### src/rtl/counter_arbiter.sv
// counter_arbiter: round-robin sequencer sharing one up/down counter among NUM_REQ pulse requesters.
// Optional build macro COUNTER_ARB_SATURATE_EN: inc/dec saturate instead of wrapping (ovf still pulses).
module counter_arbiter #(
  parameter int                   NUM_REQ = 4,
  parameter int                   WIDTH   = 4,
  parameter logic [2*NUM_REQ-1:0] OP_MAP  = 8'b11_10_01_00
) (
  input  logic               clk,
  input  logic               rst,
  input  logic [NUM_REQ-1:0] req,
  input  logic [WIDTH-1:0]   load_val,
  output logic [WIDTH-1:0]   count,
  output logic [NUM_REQ-1:0] grant,
  output logic               busy,
  output logic               ovf,
  output logic               lost
);

  localparam int                IW       = (NUM_REQ > 1) ? $clog2(NUM_REQ) : 1;
  localparam logic [IW-1:0]     LAST_IDX = IW'(NUM_REQ - 1);
  localparam logic [WIDTH-1:0]  ONE      = {{(WIDTH-1){1'b0}}, 1'b1};
  localparam logic [WIDTH-1:0]  ZERO     = {WIDTH{1'b0}};
  localparam logic [WIDTH-1:0]  ALL_ONES = {WIDTH{1'b1}};

  typedef enum logic [1:0] {
    OP_INC  = 2'b00,
    OP_DEC  = 2'b01,
    OP_CLR  = 2'b10,
    OP_LOAD = 2'b11
  } op_e;

  logic [NUM_REQ-1:0] pending_r;
  logic [NUM_REQ-1:0] pending_s;
  logic [NUM_REQ-1:0] sel_s;
  logic [NUM_REQ-1:0] lost_vec_s;
  logic [IW-1:0]      rr_last_r;
  logic [IW-1:0]      sel_idx_s;
  logic               found_s;
  op_e                op_s;
  logic [WIDTH-1:0]   count_s;
  logic               ovf_s;

  // Round-robin search over the pending flags, starting just after the last granted index
  always_comb begin
    logic [IW-1:0] idx_v;
    logic          hit_v;
    sel_s     = {NUM_REQ{1'b0}};
    sel_idx_s = rr_last_r;
    found_s   = 1'b0;
    idx_v     = {IW{1'b0}};
    hit_v     = 1'b0;
    for (int k = 1; k <= NUM_REQ; k++) begin
      idx_v        = IW'((int'(rr_last_r) + k) % NUM_REQ);
      hit_v        = pending_r[idx_v] & ~found_s;
      sel_s[idx_v] = sel_s[idx_v] | hit_v;
      sel_idx_s    = hit_v ? idx_v : sel_idx_s;
      found_s      = found_s | hit_v;
    end
  end

  // A req landing on a still-pending, ungranted flag is dropped; one landing on the granted flag is queued
  always_comb begin
    pending_s  = (pending_r & ~sel_s) | req;
    lost_vec_s = req & pending_r & ~sel_s;
    op_s       = op_e'(OP_MAP[{sel_idx_s, 1'b0} +: 2]);
  end

  // Counter update for the granted requester's op; only inc/dec at the range limits raise ovf
  always_comb begin
    count_s = count;
    ovf_s   = 1'b0;
    if (found_s) begin
      case (op_s)
        OP_INC: begin
          if (count == ALL_ONES) begin
            ovf_s = 1'b1;
`ifdef COUNTER_ARB_SATURATE_EN
            count_s = ALL_ONES;
`else
            count_s = ZERO;
`endif
          end else begin
            count_s = count + ONE;
          end
        end
        OP_DEC: begin
          if (count == ZERO) begin
            ovf_s = 1'b1;
`ifdef COUNTER_ARB_SATURATE_EN
            count_s = ZERO;
`else
            count_s = ALL_ONES;
`endif
          end else begin
            count_s = count - ONE;
          end
        end
        OP_CLR:  count_s = ZERO;
        OP_LOAD: count_s = load_val;
        default: count_s = count;
      endcase
    end else begin
      count_s = count;
    end
  end

  // State and registered outputs; busy reflects the pending set seen by this edge's arbitration
  always_ff @(posedge clk or posedge rst) begin
    if (rst) begin
      pending_r <= {NUM_REQ{1'b0}};
      rr_last_r <= LAST_IDX;
      count     <= ZERO;
      grant     <= {NUM_REQ{1'b0}};
      busy      <= 1'b0;
      ovf       <= 1'b0;
      lost      <= 1'b0;
    end else begin
      pending_r <= pending_s;
      rr_last_r <= found_s ? sel_idx_s : rr_last_r;
      count     <= count_s;
      grant     <= sel_s;
      busy      <= |pending_r;
      ovf       <= ovf_s;
      lost      <= |lost_vec_s;
    end
  end

endmodule
### config.mk
export PLATFORM = asap7
export DESIGN_NAME = counter_arbiter
export DESIGN_NICKNAME = d
export VERILOG_FILES = /design/src/rtl/counter_arbiter.sv
export SDC_FILE = /design/constraint.sdc
export NUM_CORES = 1
export LEC_CHECK = 0
export ABC_AREA = 0
export BUFFER_PORTS_ARGS = -buffer_cell BUFx4_ASAP7_75t_R
export CORE_MARGIN = 1.2
export CORE_UTILIZATION = 54
export CORNER = TC
export CTS_CLUSTER_DIAMETER = 20
export CTS_CLUSTER_SIZE = 12
export DETAILED_ROUTE_END_ITERATION = 10
export PLACE_DENSITY = 0.86
export SLEW_MARGIN = 20
export SYNTH_ARGS = -nofsm -noshare
export SYNTH_HDL_FRONTEND = slang
export SYNTH_SLANG_ARGS = --single-unit
export TNS_END_PERCENT = 1
### constraint.sdc
# times in ps, capacitances in fF
create_clock -name clk -period 320 [get_ports clk]
set_input_delay 32 -clock clk [delete_from_list [all_inputs] [get_ports clk]]
set_output_delay 32 -clock clk [all_outputs]
set_load 5 [all_outputs]
# Word level (Yosys, flattened, before mapping)
# Cells that the tools add are included.
[word_totals] output_inout_bits=11 regBits=17
[op_classes] n_shift=1 n_lt_le_gt_ge=8 n_eq_ne=4 n_bitwise=19 mux=38 n_reduce_logical=8 addsub=6
[ops] operator="4-bit AND" n=4
[ops] operator="1-bit binary-select mux with 2-bit select" n=8
[ops] operator="4-bit one-hot mux with 4 select lines" n=1
[ops] operator="1-bit two-way mux" n=15
[ops] operator="4-bit bitwise mux" n=3
[ops] operator="2-bit by 3-bit less-than comparator with 1-bit output (second input constant)" n=4
[ops] operator="1-bit demux with 2-bit select" n=4
[ops] operator="2-bit by 1-bit greater-or-equal comparator with 1-bit output (second input constant)" n=4
[ops] operator="2-bit two-way mux" n=4
[ops] operator="4-bit two-way mux" n=2
[ops] operator="4-bit OR reduction" n=2
[ops] operator="8-bit by 4-bit indexed part select with 2-bit output (first input constant)" n=1
[ops] operator="1-bit bitwise OR" n=7
[ops] operator="2-bit by 1-bit adder with 2-bit output (second input constant)" n=2
[ops] operator="2-bit adder (second input constant)" n=2
[ops] operator="4-bit by 1-bit adder with 4-bit output (second input constant)" n=1
[ops] operator="2-bit equality test (second input constant)" n=2
[ops] operator="4-bit equality test (second input constant)" n=1
[ops] operator="1-bit logical AND" n=4
[ops] operator="4-bit logical NOT" n=1
[ops] operator="4-bit inverter" n=1
[ops] operator="4-bit bitwise OR" n=1
[ops] operator="4-bit by 1-bit subtractor with 4-bit output (second input constant)" n=1
[ops] operator="1-bit AND" n=3
[ops] operator="4 further kinds" n=6

# Longest topological paths before layout
# Gate-level depths: netlist of the first run.
[depth] ltp_word=21 depth_mapped=8 depth_no_buf=6

# Worst setup path after synthesis of the first run
# Ideal clock, no wire load.
[synth_timing] path_type="reg-to-reg" start="reg rr_last_r[1]" end="reg count[3]" stages_incl_launch_ff=8 arrival_time_ps=263.8 n_path_buf=1 slack_ps=47.8 path_cell_list="DFFASRHQNx1 > INVx2 > OA211x2 > AO21x1 > BUFx6f > AND3x1 > AO222x2 > AO21x2"
[synth_between] elab_chain_len=15 word_cells_on_any_way=31 classes_between="4 x add/sub; 3 x eq/ne; 1 x shift; 13 x mux; 9 x bitwise; 1 x reduce/logical"
[synth_lines] element="start: declaration" line_no="36" text="logic [IW-1:0] rr_last_r;"
[synth_lines] element="start signal: assignment" line_no="119" text="rr_last_r <= found_s ? sel_idx_s : rr_last_r;"
[synth_lines] element="2-bit by 1-bit adder with 2-bit output" line_no="53" text="idx_v = IW'((int'(rr_last_r) + k) % NUM_REQ);"
[synth_lines] element="1-bit binary-select mux with 2-bit select" line_no="54" text="hit_v = pending_r[idx_v] & ~found_s;"
[synth_lines] element="1-bit two-way mux (implied by the code)" line_no="54"
[synth_lines] element="1-bit inverter" line_no="54"
[synth_lines] element="1-bit AND" line_no="54"
[synth_lines] element="1-bit bitwise OR" line_no="57" text="found_s = found_s | hit_v;"
[synth_lines] element="1-bit inverter" line_no="54"
[synth_lines] element="1-bit AND" line_no="54"
[synth_lines] element="1-bit bitwise OR" line_no="57"
[synth_lines] element="1-bit inverter" line_no="54"
[synth_lines] element="1-bit AND" line_no="54"
[synth_lines] element="2-bit two-way mux" line_no="56" text="sel_idx_s = hit_v ? idx_v : sel_idx_s;"
[synth_lines] element="8-bit by 4-bit indexed part select with 2-bit output" line_no="65" text="op_s = op_e'(OP_MAP[{sel_idx_s, 1'b0} +: 2]);"
[synth_lines] element="2-bit equality test, or another cell as far along" line_no="73" text="case (op_s)"
[synth_lines] element="4-bit one-hot mux with 4 select lines" line_no="73"
[synth_lines] element="end signal: assignment" line_no="120" text="count <= count_s;"
[synth_lines] element="end: declaration" line_no="12" text="output logic [WIDTH-1:0] count,"
# Several ways; a longest one is shown, not always the timed one. The select of a mux whose other input is x is not followed.
# A chain may end at the register's enable or synchronous reset.

# Final worst setup path of the first run
[layout_timing] start="reg pending_r[0]" end="reg count[3]"
[layout_between] elab_chain_len=14 word_cells_on_any_way=27 classes_between="3 x eq/ne; 1 x shift; 13 x mux; 9 x bitwise; 1 x reduce/logical"
[layout_lines] element="start: declaration" line_no="32" text="logic [NUM_REQ-1:0] pending_r;"
[layout_lines] element="start signal: assignment" line_no="110" text="pending_r <= {NUM_REQ{1'b0}};"
[layout_lines] element="start signal: assignment" line_no="118" text="pending_r <= pending_s;"
[layout_lines] element="1-bit binary-select mux with 2-bit select" line_no="54"
[layout_lines] element="1-bit two-way mux (implied by the code)" line_no="54"
[layout_lines] element="1-bit inverter" line_no="54"
[layout_lines] element="1-bit AND" line_no="54"
[layout_lines] element="1-bit bitwise OR" line_no="57"
[layout_lines] element="1-bit inverter" line_no="54"
[layout_lines] element="1-bit AND" line_no="54"
[layout_lines] element="1-bit bitwise OR" line_no="57"
[layout_lines] element="1-bit inverter" line_no="54"
[layout_lines] element="1-bit AND" line_no="54"
[layout_lines] element="2-bit two-way mux" line_no="56"
[layout_lines] element="8-bit by 4-bit indexed part select with 2-bit output" line_no="65"
[layout_lines] element="2-bit equality test, or another cell as far along" line_no="73"
[layout_lines] element="4-bit one-hot mux with 4 select lines" line_no="73"
# Several ways; a longest one is shown, not always the timed one. The select of a mux whose other input is x is not followed.

==> metrics, run 1 <==
outcome complete, no violations; Setup CP Type reg -> reg; M2 WL 91 microns; worst skew pair latency 44 ps; GP Congestion 0.534; r2r setup slk 20 ps; vias in the first global route 1089; Mapped Cells 110; # clock sinks 17; Worst Skew 3.89 ps; Worst EP required 361 ps; critical path's slowest cell DFFASRHQNx1; wire length on M4 30 microns; power share of the clock group 0.071; final setup fails 0; top sig layer M5; Sw Pwr 193 uW; M3 Routed Length 126 microns; Vias/cell 5.96; Final period util 0.937; DRT Pass-1 Iters 3; Setup Buffers After CTS 0; Die X 7.64 microns; CTS tree built; VDD IR max 8.74 mV; Final min period 300 ps; Resized Gates After CTS 0; WL per Instance 1.40 microns; f_max 3330 MHz; CP startpoint kind flop; wire length of the first global-routing pass 452 microns; Power per Cell Area 23900 nW/um^2; sequential-to-total area share from yosys stat 0.435; share of cells above drive strength 1 0.389; synth warn 1; Synth top area share 0.435; Final Hold Fails 0; RR Endpoint count[3]$_DFFE_PP0P_; measured slew at the worst slew-check pin 80.9 ps; Port Buf Inserts 20; Final TNS setup 0 ps; Sw Share 0.433; WHS Endpoint pending_r[1]$_DFF_PP0_; top-count cell post-synth INVx1; Worst-path clk slew 29 ps; largest net degree at the start of global routing 18; GRT Total Usage 0.0581; root buffer cell BUFx2; syn avg cell area 0.135 sq um; ys flop type DFFASRHQNx1; initial DRC count 33; Worst Reg-to-Reg Cells 6; IO Count 21; Critical Path AT 341 ps; ANT nets after route 0; hold crit path type in -> reg; largest area contributor in the synthesized netlist DFFASRHQNx1; die footprint 58.3 sq um; register bit total from synthesis 17; combinational share of power 0.626; Core Footprint 25.2 sq um; CP bufs+invs 0; largest cells by area after synthesis DFFASRHQNx1 44%, AO21x1 5.3%, INVx1 5.3%, AO221x1 4.9%, AND2x2 4.1%; Worst Hold Launch req[1]; hold depth 2; # diodes 0; Crit path largest cell delay 95 ps; Top Family by Delay on Critical Path compound AO/OA/AOI/OAI gates; P_leak 0.0129 uW; worst-path cell chain NAND2x2 -> OA211x2 -> AO21x1 -> NOR2x1 -> AO222x2 -> AO21x2; Distinct cells, synth 26; unrepaired setup endpoints after global routing no; Post-synth ARST share 1.00; # hold bufs at CTS 0; Post-Route WL 259 microns; chip height 7.64 microns; area delta synth->final 26.3%; Max Transition Viols Final 0; Post-DP HPWL 208 microns; R2R Path Start pending_r[0]$_DFF_PP0_; # fillers 137; DRC Markers 0; Cell Area, Synth 14.8 sq um; Max Cap Viol 0; nets@finish 160; Int Pwr 253 uW; Starting Density 0.588; Post-synth top cells 18 x INVx1, 17 x DFFASRHQNx1, 9 x AO21x1; row count 18; Flop pwr share 0.302; tightest hold margin 9.32 ps; Crit. End Element flop; CP Max Fanout 10; Slew Limit Headroom 0.747; Vias 1102; Remaining Overflow, GRT 0; cts bufs inserted 3; H-tree levels 1; Max clock buf depth 2
## through the flow
step	std cells	utilization	setup WS [ps]	instance area, sq um	total power [uW]
finish	185	0.742	20.1	18.7	446
global route	185	0.742	13.8	18.7	467
global placement	181	0.731	36.6	18.4	411
floorplan	126	-	47.8	15.5	374
detailed placement	181	0.731	29.5	18.4	416
CTS	185	0.742	25.5	18.7	446
## power by group through the flow
stage / combinational (uW) / sequential [uW] / clock (uW)
5_1_grt: 295 / 137 / 34.3
4_1_cts: 279 / 135 / 32.2
2_1_floorplan: 246 / 128 / 0
6_report: 280 / 135 / 31.9
3_3_place_gp: 275 / 136 / 0
3_5_place_dp: 279 / 137 / 0
## flip-flops by register name, summed over array words and instances, names as in the netlist
| name | count |
|---|---|
| busy | 1 |
| count | 4 |
| grant | 4 |
| lost | 1 |
| ovf | 1 |
| pending_r | 4 |
| rr_last_r | 2 |
## worst max path at each step
| stage | startpoint | to | slack, ps | depth (start not counted) |
|---|---|---|---|---|
| after floorplan | rr_last_r[1]$_DFFE_PP1P_ | count[3]$_DFFE_PP0P_ | 48 | 7 |
| after global routing | pending_r[0]$_DFF_PP0_ | count[3]$_DFFE_PP0P_ | 14 | 6 |
| after detailed placement | pending_r[0]$_DFF_PP0_ | count[3]$_DFFE_PP0P_ | 30 | 6 |
| after CTS | pending_r[0]$_DFF_PP0_ | count[3]$_DFFE_PP0P_ | 25 | 6 |
| final | pending_r[0]$_DFF_PP0_ | count[3]$_DFFE_PP0P_ | 20 | 6 |
| after global placement | pending_r[0]$_DFF_PP0_ | count[3]$_DFFE_PP0P_ | 37 | 6 |
## metal layers
layer,GRT usage,vias to the layer above
M1,-,436
M2,0.128,576
M3,0.118,78
M4,0.0191,12
M5,0.0174,0
M6,0,0
M7,0,-
## cell families (layout without fill, tap and decap cells)
kind of cell	after synthesis	in the layout	share of synthesized area
other	1	17	0.00295
AO/OA/AOI/OAI	33	33	0.259
XOR/XNOR	1	1	0.0108
AND/OR/NAND/NOR	31	31	0.191
buffers and inverters	27	50	0.101
flip-flops	17	17	0.435
## cells in the final DEF, fill, tap and decap left out, drive strengths merged
master,instances
AO21,10
AOI21,2
TIEHI,17
AND4,4
AND3,5
OR2,3
INV,24
AO221,6
OR3,3
NAND2,3
OA211,4
DFFASRHQN,17
BUF,26
OA21,5
AO22,2
AO222,1
AND2,7
OA22,2
AO32,1
NOR2,6
XNOR2,1
## final cells by class
type,count,area (sq um),area share
Clock buffer,4,0.292,0.0156
Inverter,24,1.14,0.0608
Multi-Input combinational cell,65,6.82,0.365
Sequential cell,17,6.44,0.345
Tap cell,36,1.05,0.0561
Tie cell,17,0.744,0.0398
Timing Repair Buffer,22,2.22,0.118
(Power assumes the default switching activity.)
==> inputs of run 2 (changes only) <==
- REMOVE_ABC_BUFFERS: not set -> 1
==> run 2 against run 1 <==
Utilization rose by 0.35 points. Global-route usage rose by 0.20 points. Critical path depth did not move. Sequential cell count did not move. Clock-buffer cell count did not move. Die area did not move.
==> metrics, run 2 (synthesis gave the netlist of run 1 again) <==
P_leak 0.0131 uW (was 0.0129 uW); Resized Gates After CTS 0 (unchanged); VDD IR max 10.6 mV (was 8.74 mV); WL per Instance 1.47 microns (was 1.40 microns); commonest non-fill, non-tap cells in the layout 20 x BUFx4, 18 x INVx1, 17 x DFFASRHQNx1, 17 x TIEHIx1, 9 x AO21x1 (unchanged); H-tree levels 1 (unchanged); Final Hold Fails 0 (unchanged); Vias/cell 6.16 (was 5.96); GP Congestion 0.530 (was 0.534); Vias 1146 (was 1102); Final min period 293 ps (was 300 ps); wire length of the first global-routing pass 457 microns (was 452 microns); f_max 3410 MHz (was 3330 MHz); CP startpoint kind flop (unchanged); Post-DP HPWL 216 microns (was 208 microns); Crit. End Element flop (unchanged); largest net degree at the start of global routing 18 (unchanged); Max clock buf depth 2 (unchanged); hold crit path type in -> reg (unchanged); IO Count 21 (unchanged); Largest regs count: 4 flops, grant: 4 flops, pending_r: 4 flops (unchanged); # diodes 0 (unchanged); number of cells in the finished layout apart from fillers 186 (was 185); outcome complete, no violations (unchanged); row count 18 (unchanged); chip height 7.64 microns (unchanged); initial DRC count 27 (was 33); Worst-path clk slew 29 ps (about the same); ANT nets after route 0 (unchanged); DRT Pass-1 Iters 2 (was 3); final setup fails 0 (unchanged); cts bufs inserted 3 (unchanged); root buffer cell BUFx2 (unchanged); DP Area 18.5 sq um (was 18.4 sq um); Post-Route WL 273 microns (was 259 microns); R2R Path Start rr_last_r[0]$_DFFE_PP1P_ (was pending_r[0]$_DFF_PP0_); vias in the first global route 1037 (was 1089); Remaining Overflow, GRT 0 (unchanged); nets@finish 161 (was 160); CTS tree built (unchanged); Slew Limit Headroom 0.782 (was 0.747); Worst Hold Launch req[1] (unchanged); # hold bufs at CTS 0 (unchanged); Max Cap Viol 0 (unchanged); Worst Skew 3.21 ps (was 3.89 ps); Critical Path AT 335 ps (was 341 ps); Core Footprint 25.2 sq um (unchanged); # fillers 138 (was 137); crit path launch rr_last_r[0]$_DFFE_PP1P_ (was pending_r[0]$_DFF_PP0_); Starting Density 0.588 (unchanged); share of cells above drive strength 1 0.393 (was 0.389); worst skew pair latency 44 ps (about the same); CP Max Fanout 10 (unchanged); die footprint 58.3 sq um (unchanged); Die X 7.64 microns (unchanged); Setup Buffers After CTS 0 (unchanged); unrepaired setup endpoints after global routing no (unchanged); GRT Total Usage 0.0601 (was 0.0581); Power per Cell Area 24000 nW/um^2 (was 23900 nW/um^2); fin area 18.8 sq um (was 18.7 sq um); Placed Cells incl. Taps 182 (was 181); Worst EP required 362 ps (was 361 ps); Max Transition Viols Final 0 (unchanged); DRC Markers 0 (unchanged); measured slew at the worst slew-check pin 69.7 ps (was 80.9 ps); Final period util 0.916 (was 0.937); Port Buf Inserts 20 (unchanged); Final TNS setup 0 ps (unchanged); most common cell after layout, fill and taps aside BUFx4 (unchanged); # clock sinks 17 (unchanged); Setup CP Type reg -> reg (unchanged); area delta synth->final 26.9% (was 26.3%)
run 2: cell types whose count changed in the layout (fill, tap and decap cells not counted), sizes merged:
cell  change
BUF       +1
run 2: routing by layer:
metal	vias to the layer above	GRT usage	routed length, microns
M5	0	0.0152	8
M2	618	0.139	99
M7	-	0	0
M1	438	-	-
M3	78	0.117	135
M6	0	0	0
M4	12	0.0233	30
run 2: power by group:
group,switching (uW),internal (uW)
Clock,19.3,12.8
Combinational,146,140
Sequential,30.8,102
run 2: worst max-delay path: stages (launching register included):
cell and delay [ps]:
DFFASRHQNx1 86, INVx2 28, OA211x2 33, AO21x1 42, NOR2x1 30, AO222x2 44
AO21x2 26
run 2: per-stage QoR:
stage	setup slack, ps	total power, uW	hold WS (ps)	utilization
after detailed placement	33.9	418	63.5	0.734
after CTS	30.5	450	9.70	0.746
after global routing	16.8	468	8.46	0.746
after floorplan	44.4	359	37.4	-
final	26.8	451	9.99	0.746
after global placement	41.5	413	63.7	0.734
run 2: worst paths after layout:
kind	to	slack, ps	depth (start not counted)
worst min-delay path	pending_r[1]$_DFF_PP0_	10	2
worst max register to register	count[3]$_DFFE_PP0P_	27	6
worst max-delay path	count[3]$_DFFE_PP0P_	27	6
worst min register to register	grant[2]$_DFF_PP0_	73	1
min in group asynchronous	grant[1]$_DFF_PP0_	14	3
max in group asynchronous	rr_last_r[0]$_DFFE_PP1P_	265	3
run 2: final cells by class:
class / instances / area [sq um] / area share
clock buffers: 4 / 0.292 / 0.0155
inverters: 24 / 1.14 / 0.0605
multi-input cells: 65 / 6.82 / 0.363
flip-flops and latches: 17 / 6.44 / 0.343
well taps: 36 / 1.05 / 0.0559
tie cells: 17 / 0.744 / 0.0396
repair buffers: 23 / 2.30 / 0.123
==> inputs of run 3 (changes only) <==
- clock period: 320 -> 280 ps (I/O delays scaled with it)
==> run 3 against run 2 <==
First-iteration DRC count decreased by 37%. Setup slack got worse by 23 ps. Largest power group unchanged. Clock power increased by 53%. Sequential power increased by 11%. Register-to-register slack got worse by 23 ps. Clock skew increased by 0.74 ps. Worst hold slack got worse by 3.0 ps. Critical endpoint unchanged. Utilization increased by 4.3 points. Wire length increased by 7.7%. Sequential share of layout area decreased by 1.9 points. Critical path depth unchanged.
==> metrics, run 3 (synthesis gave the netlist of run 1 again) <==
commonest non-fill, non-tap cells in the layout 20 x BUFx4, 17 x INVx1, 17 x DFFASRHQNx1, 17 x TIEHIx1, 12 x BUFx3 (was 20 x BUFx4, 18 x INVx1, 17 x DFFASRHQNx1, 17 x TIEHIx1, 9 x AO21x1); Crit path largest cell delay 81 ps (was 86 ps); CTS tree built (unchanged); GRT Total Usage 0.0656 (was 0.0601); Critical Path AT 318 ps (was 335 ps); nets@finish 171 (was 161); Vias 1183 (was 1146); root buffer cell BUFx2 (unchanged); Placed Cells incl. Taps 188 (was 182); CP bufs+invs 0 (was 1); Core Footprint 25.2 sq um (unchanged); most common cell after layout, fill and taps aside BUFx4 (unchanged); Die X 7.64 microns (unchanged); wire length of the first global-routing pass 489 microns (was 457 microns); register area 6.44 sq um (unchanged); H-tree levels 1 (unchanged); Port Buf Inserts 20 (unchanged); Starting Density 0.588 (unchanged); chip height 7.64 microns (unchanged); total power 561 uW (was 451 uW); Levels on crit path 6 (unchanged); Vias/cell 6.04 (was 6.16); Crit. End Element flop (unchanged); Remaining Overflow, GRT 0 (unchanged); # diodes 0 (unchanged); Final Hold Fails 0 (unchanged); VDD IR max 12.4 mV (was 10.6 mV); initial DRC count 17 (was 27); CP Max Fanout 10 (unchanged); Setup CP Type reg -> reg (unchanged); largest net degree at the start of global routing 13 (was 18); f_max 3630 MHz (was 3410 MHz); Largest regs count: 4 flops, grant: 4 flops, pending_r: 4 flops (unchanged); DRT Pass-1 Iters 3 (was 2); Power per Cell Area 28200 nW/um^2 (was 24000 nW/um^2); # fillers 124 (was 138); measured slew at the worst slew-check pin 64.0 ps (was 69.7 ps); Top Family by Delay on Critical Path compound AO/OA/AOI/OAI gates (unchanged); critical path's most frequent cell AO21x2; hold crit path type in -> reg (unchanged); Post-DP HPWL 237 microns (was 216 microns); Worst-path clk slew 29 ps (about the same); Worst Skew 3.95 ps (was 3.21 ps); Slew Limit Headroom 0.800 (was 0.782); DRC Markers 0 (unchanged); Max Cap Viol 0 (unchanged); ANT nets after route 0 (unchanged); die footprint 58.3 sq um (unchanged); IO Count 21 (unchanged); area of the multi-input gates 6.90 sq um (was 6.82 sq um); GP Congestion 0.565 (was 0.530); cts bufs inserted 3 (unchanged); Post-Route WL 294 microns (was 273 microns); Final period util 0.985 (was 0.916); final setup fails 0 (unchanged); hold depth 2 (unchanged); critical path's slowest cell DFFASRHQNx1 (unchanged); fin util 0.789 (was 0.746); number of cells in the finished layout apart from fillers 196 (was 186); outcome complete, no violations (unchanged); tightest hold margin 7.04 ps (was 9.99 ps); area delta synth->final 34.3% (was 26.9%); worst skew pair latency 45 ps (was 44 ps); Max Transition Viols Final 0 (unchanged); Final min period 276 ps (was 293 ps); P_leak 0.0147 uW (was 0.0131 uW); Max clock buf depth 2 (unchanged); vias in the first global route 1088 (was 1037); share of cells above drive strength 1 0.444 (was 0.393); Worst Reg-to-Reg Cells 6 (unchanged); Worst EP required 323 ps (was 362 ps); worst-path cell chain AND2x2 -> AO21x1 -> AO21x2 -> AND3x1 -> AO222x2 -> AO21x2 (was INVx2 -> OA211x2 -> AO21x1 -> NOR2x1 -> AO222x2 -> AO21x2); # clock sinks 17 (unchanged); WL per Instance 1.50 microns (was 1.47 microns); row count 18 (unchanged); CP startpoint kind flop (unchanged)
run 3: cell count changes in the layout (fill, tap and decap cells not counted):
cell    change
INVx3       +1
BUFx10      +1
AND2x2      -1
BUFx3       +9
AO21x1      -1
AND2x4      +1
AO21x2      +1
INVx1       -1
run 3: path summary, 6_finish.rpt:
| kind | from | to | slack, ps |
|---|---|---|---|
| max | pending_r[3]$_DFF_PP0_ | count[3]$_DFFE_PP0P_ | 4 |
| min | req[2] | pending_r[2]$_DFF_PP0_ | 7 |
| max reg2reg | pending_r[3]$_DFF_PP0_ | count[3]$_DFFE_PP0P_ | 4 |
| min reg2reg | pending_r[2]$_DFF_PP0_ | grant[2]$_DFF_PP0_ | 81 |
| max in group asynchronous | rst | grant[2]$_DFF_PP0_ | 207 |
| min in group asynchronous | rst | pending_r[3]$_DFF_PP0_ | 12 |
run 3: what timing repair did:
item | 4_1_cts | 5_1_grt
endpoints found under the setup margin | 0 | 5
setup buffers | 0 | 3
hold buffers | 1 | 0
gates resized for setup | 0 | 4
endpoints found under the hold margin | 3 | 0
run 3: area by class of cell:
cell class,count,share of cell area
Tap cell,36,0.0528
Timing Repair Buffer,33,0.159
Tie cell,17,0.0374
Multi-Input combinational cell,65,0.347
Sequential cell,17,0.324
Clock buffer,4,0.0213
Inverter,24,0.0587
run 3: routing by layer:
metal / wire length [microns] / vias to the layer above / GRT usage
M6: 0 / 0 / 0
M2: 100 / 631 / 0.136
M3: 147 / 82 / 0.138
M7: 0 / - / 0
M5: 9 / 0 / 0.0224
M4: 36 / 12 / 0.0226
M1: - / 458 / -
run 3: power breakdown:
| part | internal, uW | switching, uW |
|---|---|---|
| registers | 117 | 29.7 |
| logic | 185 | 181 |
| clock network | 26.0 | 23.0 |
| total | 328 | 233 |
run 3: through the flow:
stage | setup TNS, ps | worst slack (ps) | instance area, sq um
2_1_floorplan | 0 | 4.41 | 15.1
3_3_place_gp | 0 | 8.13 | 19.0
3_5_place_dp | 0 | 3.53 | 19.0
4_1_cts | 0 | 0.814 | 19.5
5_1_grt | -1.31 | -1.04 | 19.9
6_report | 0 | 4.21 | 19.9
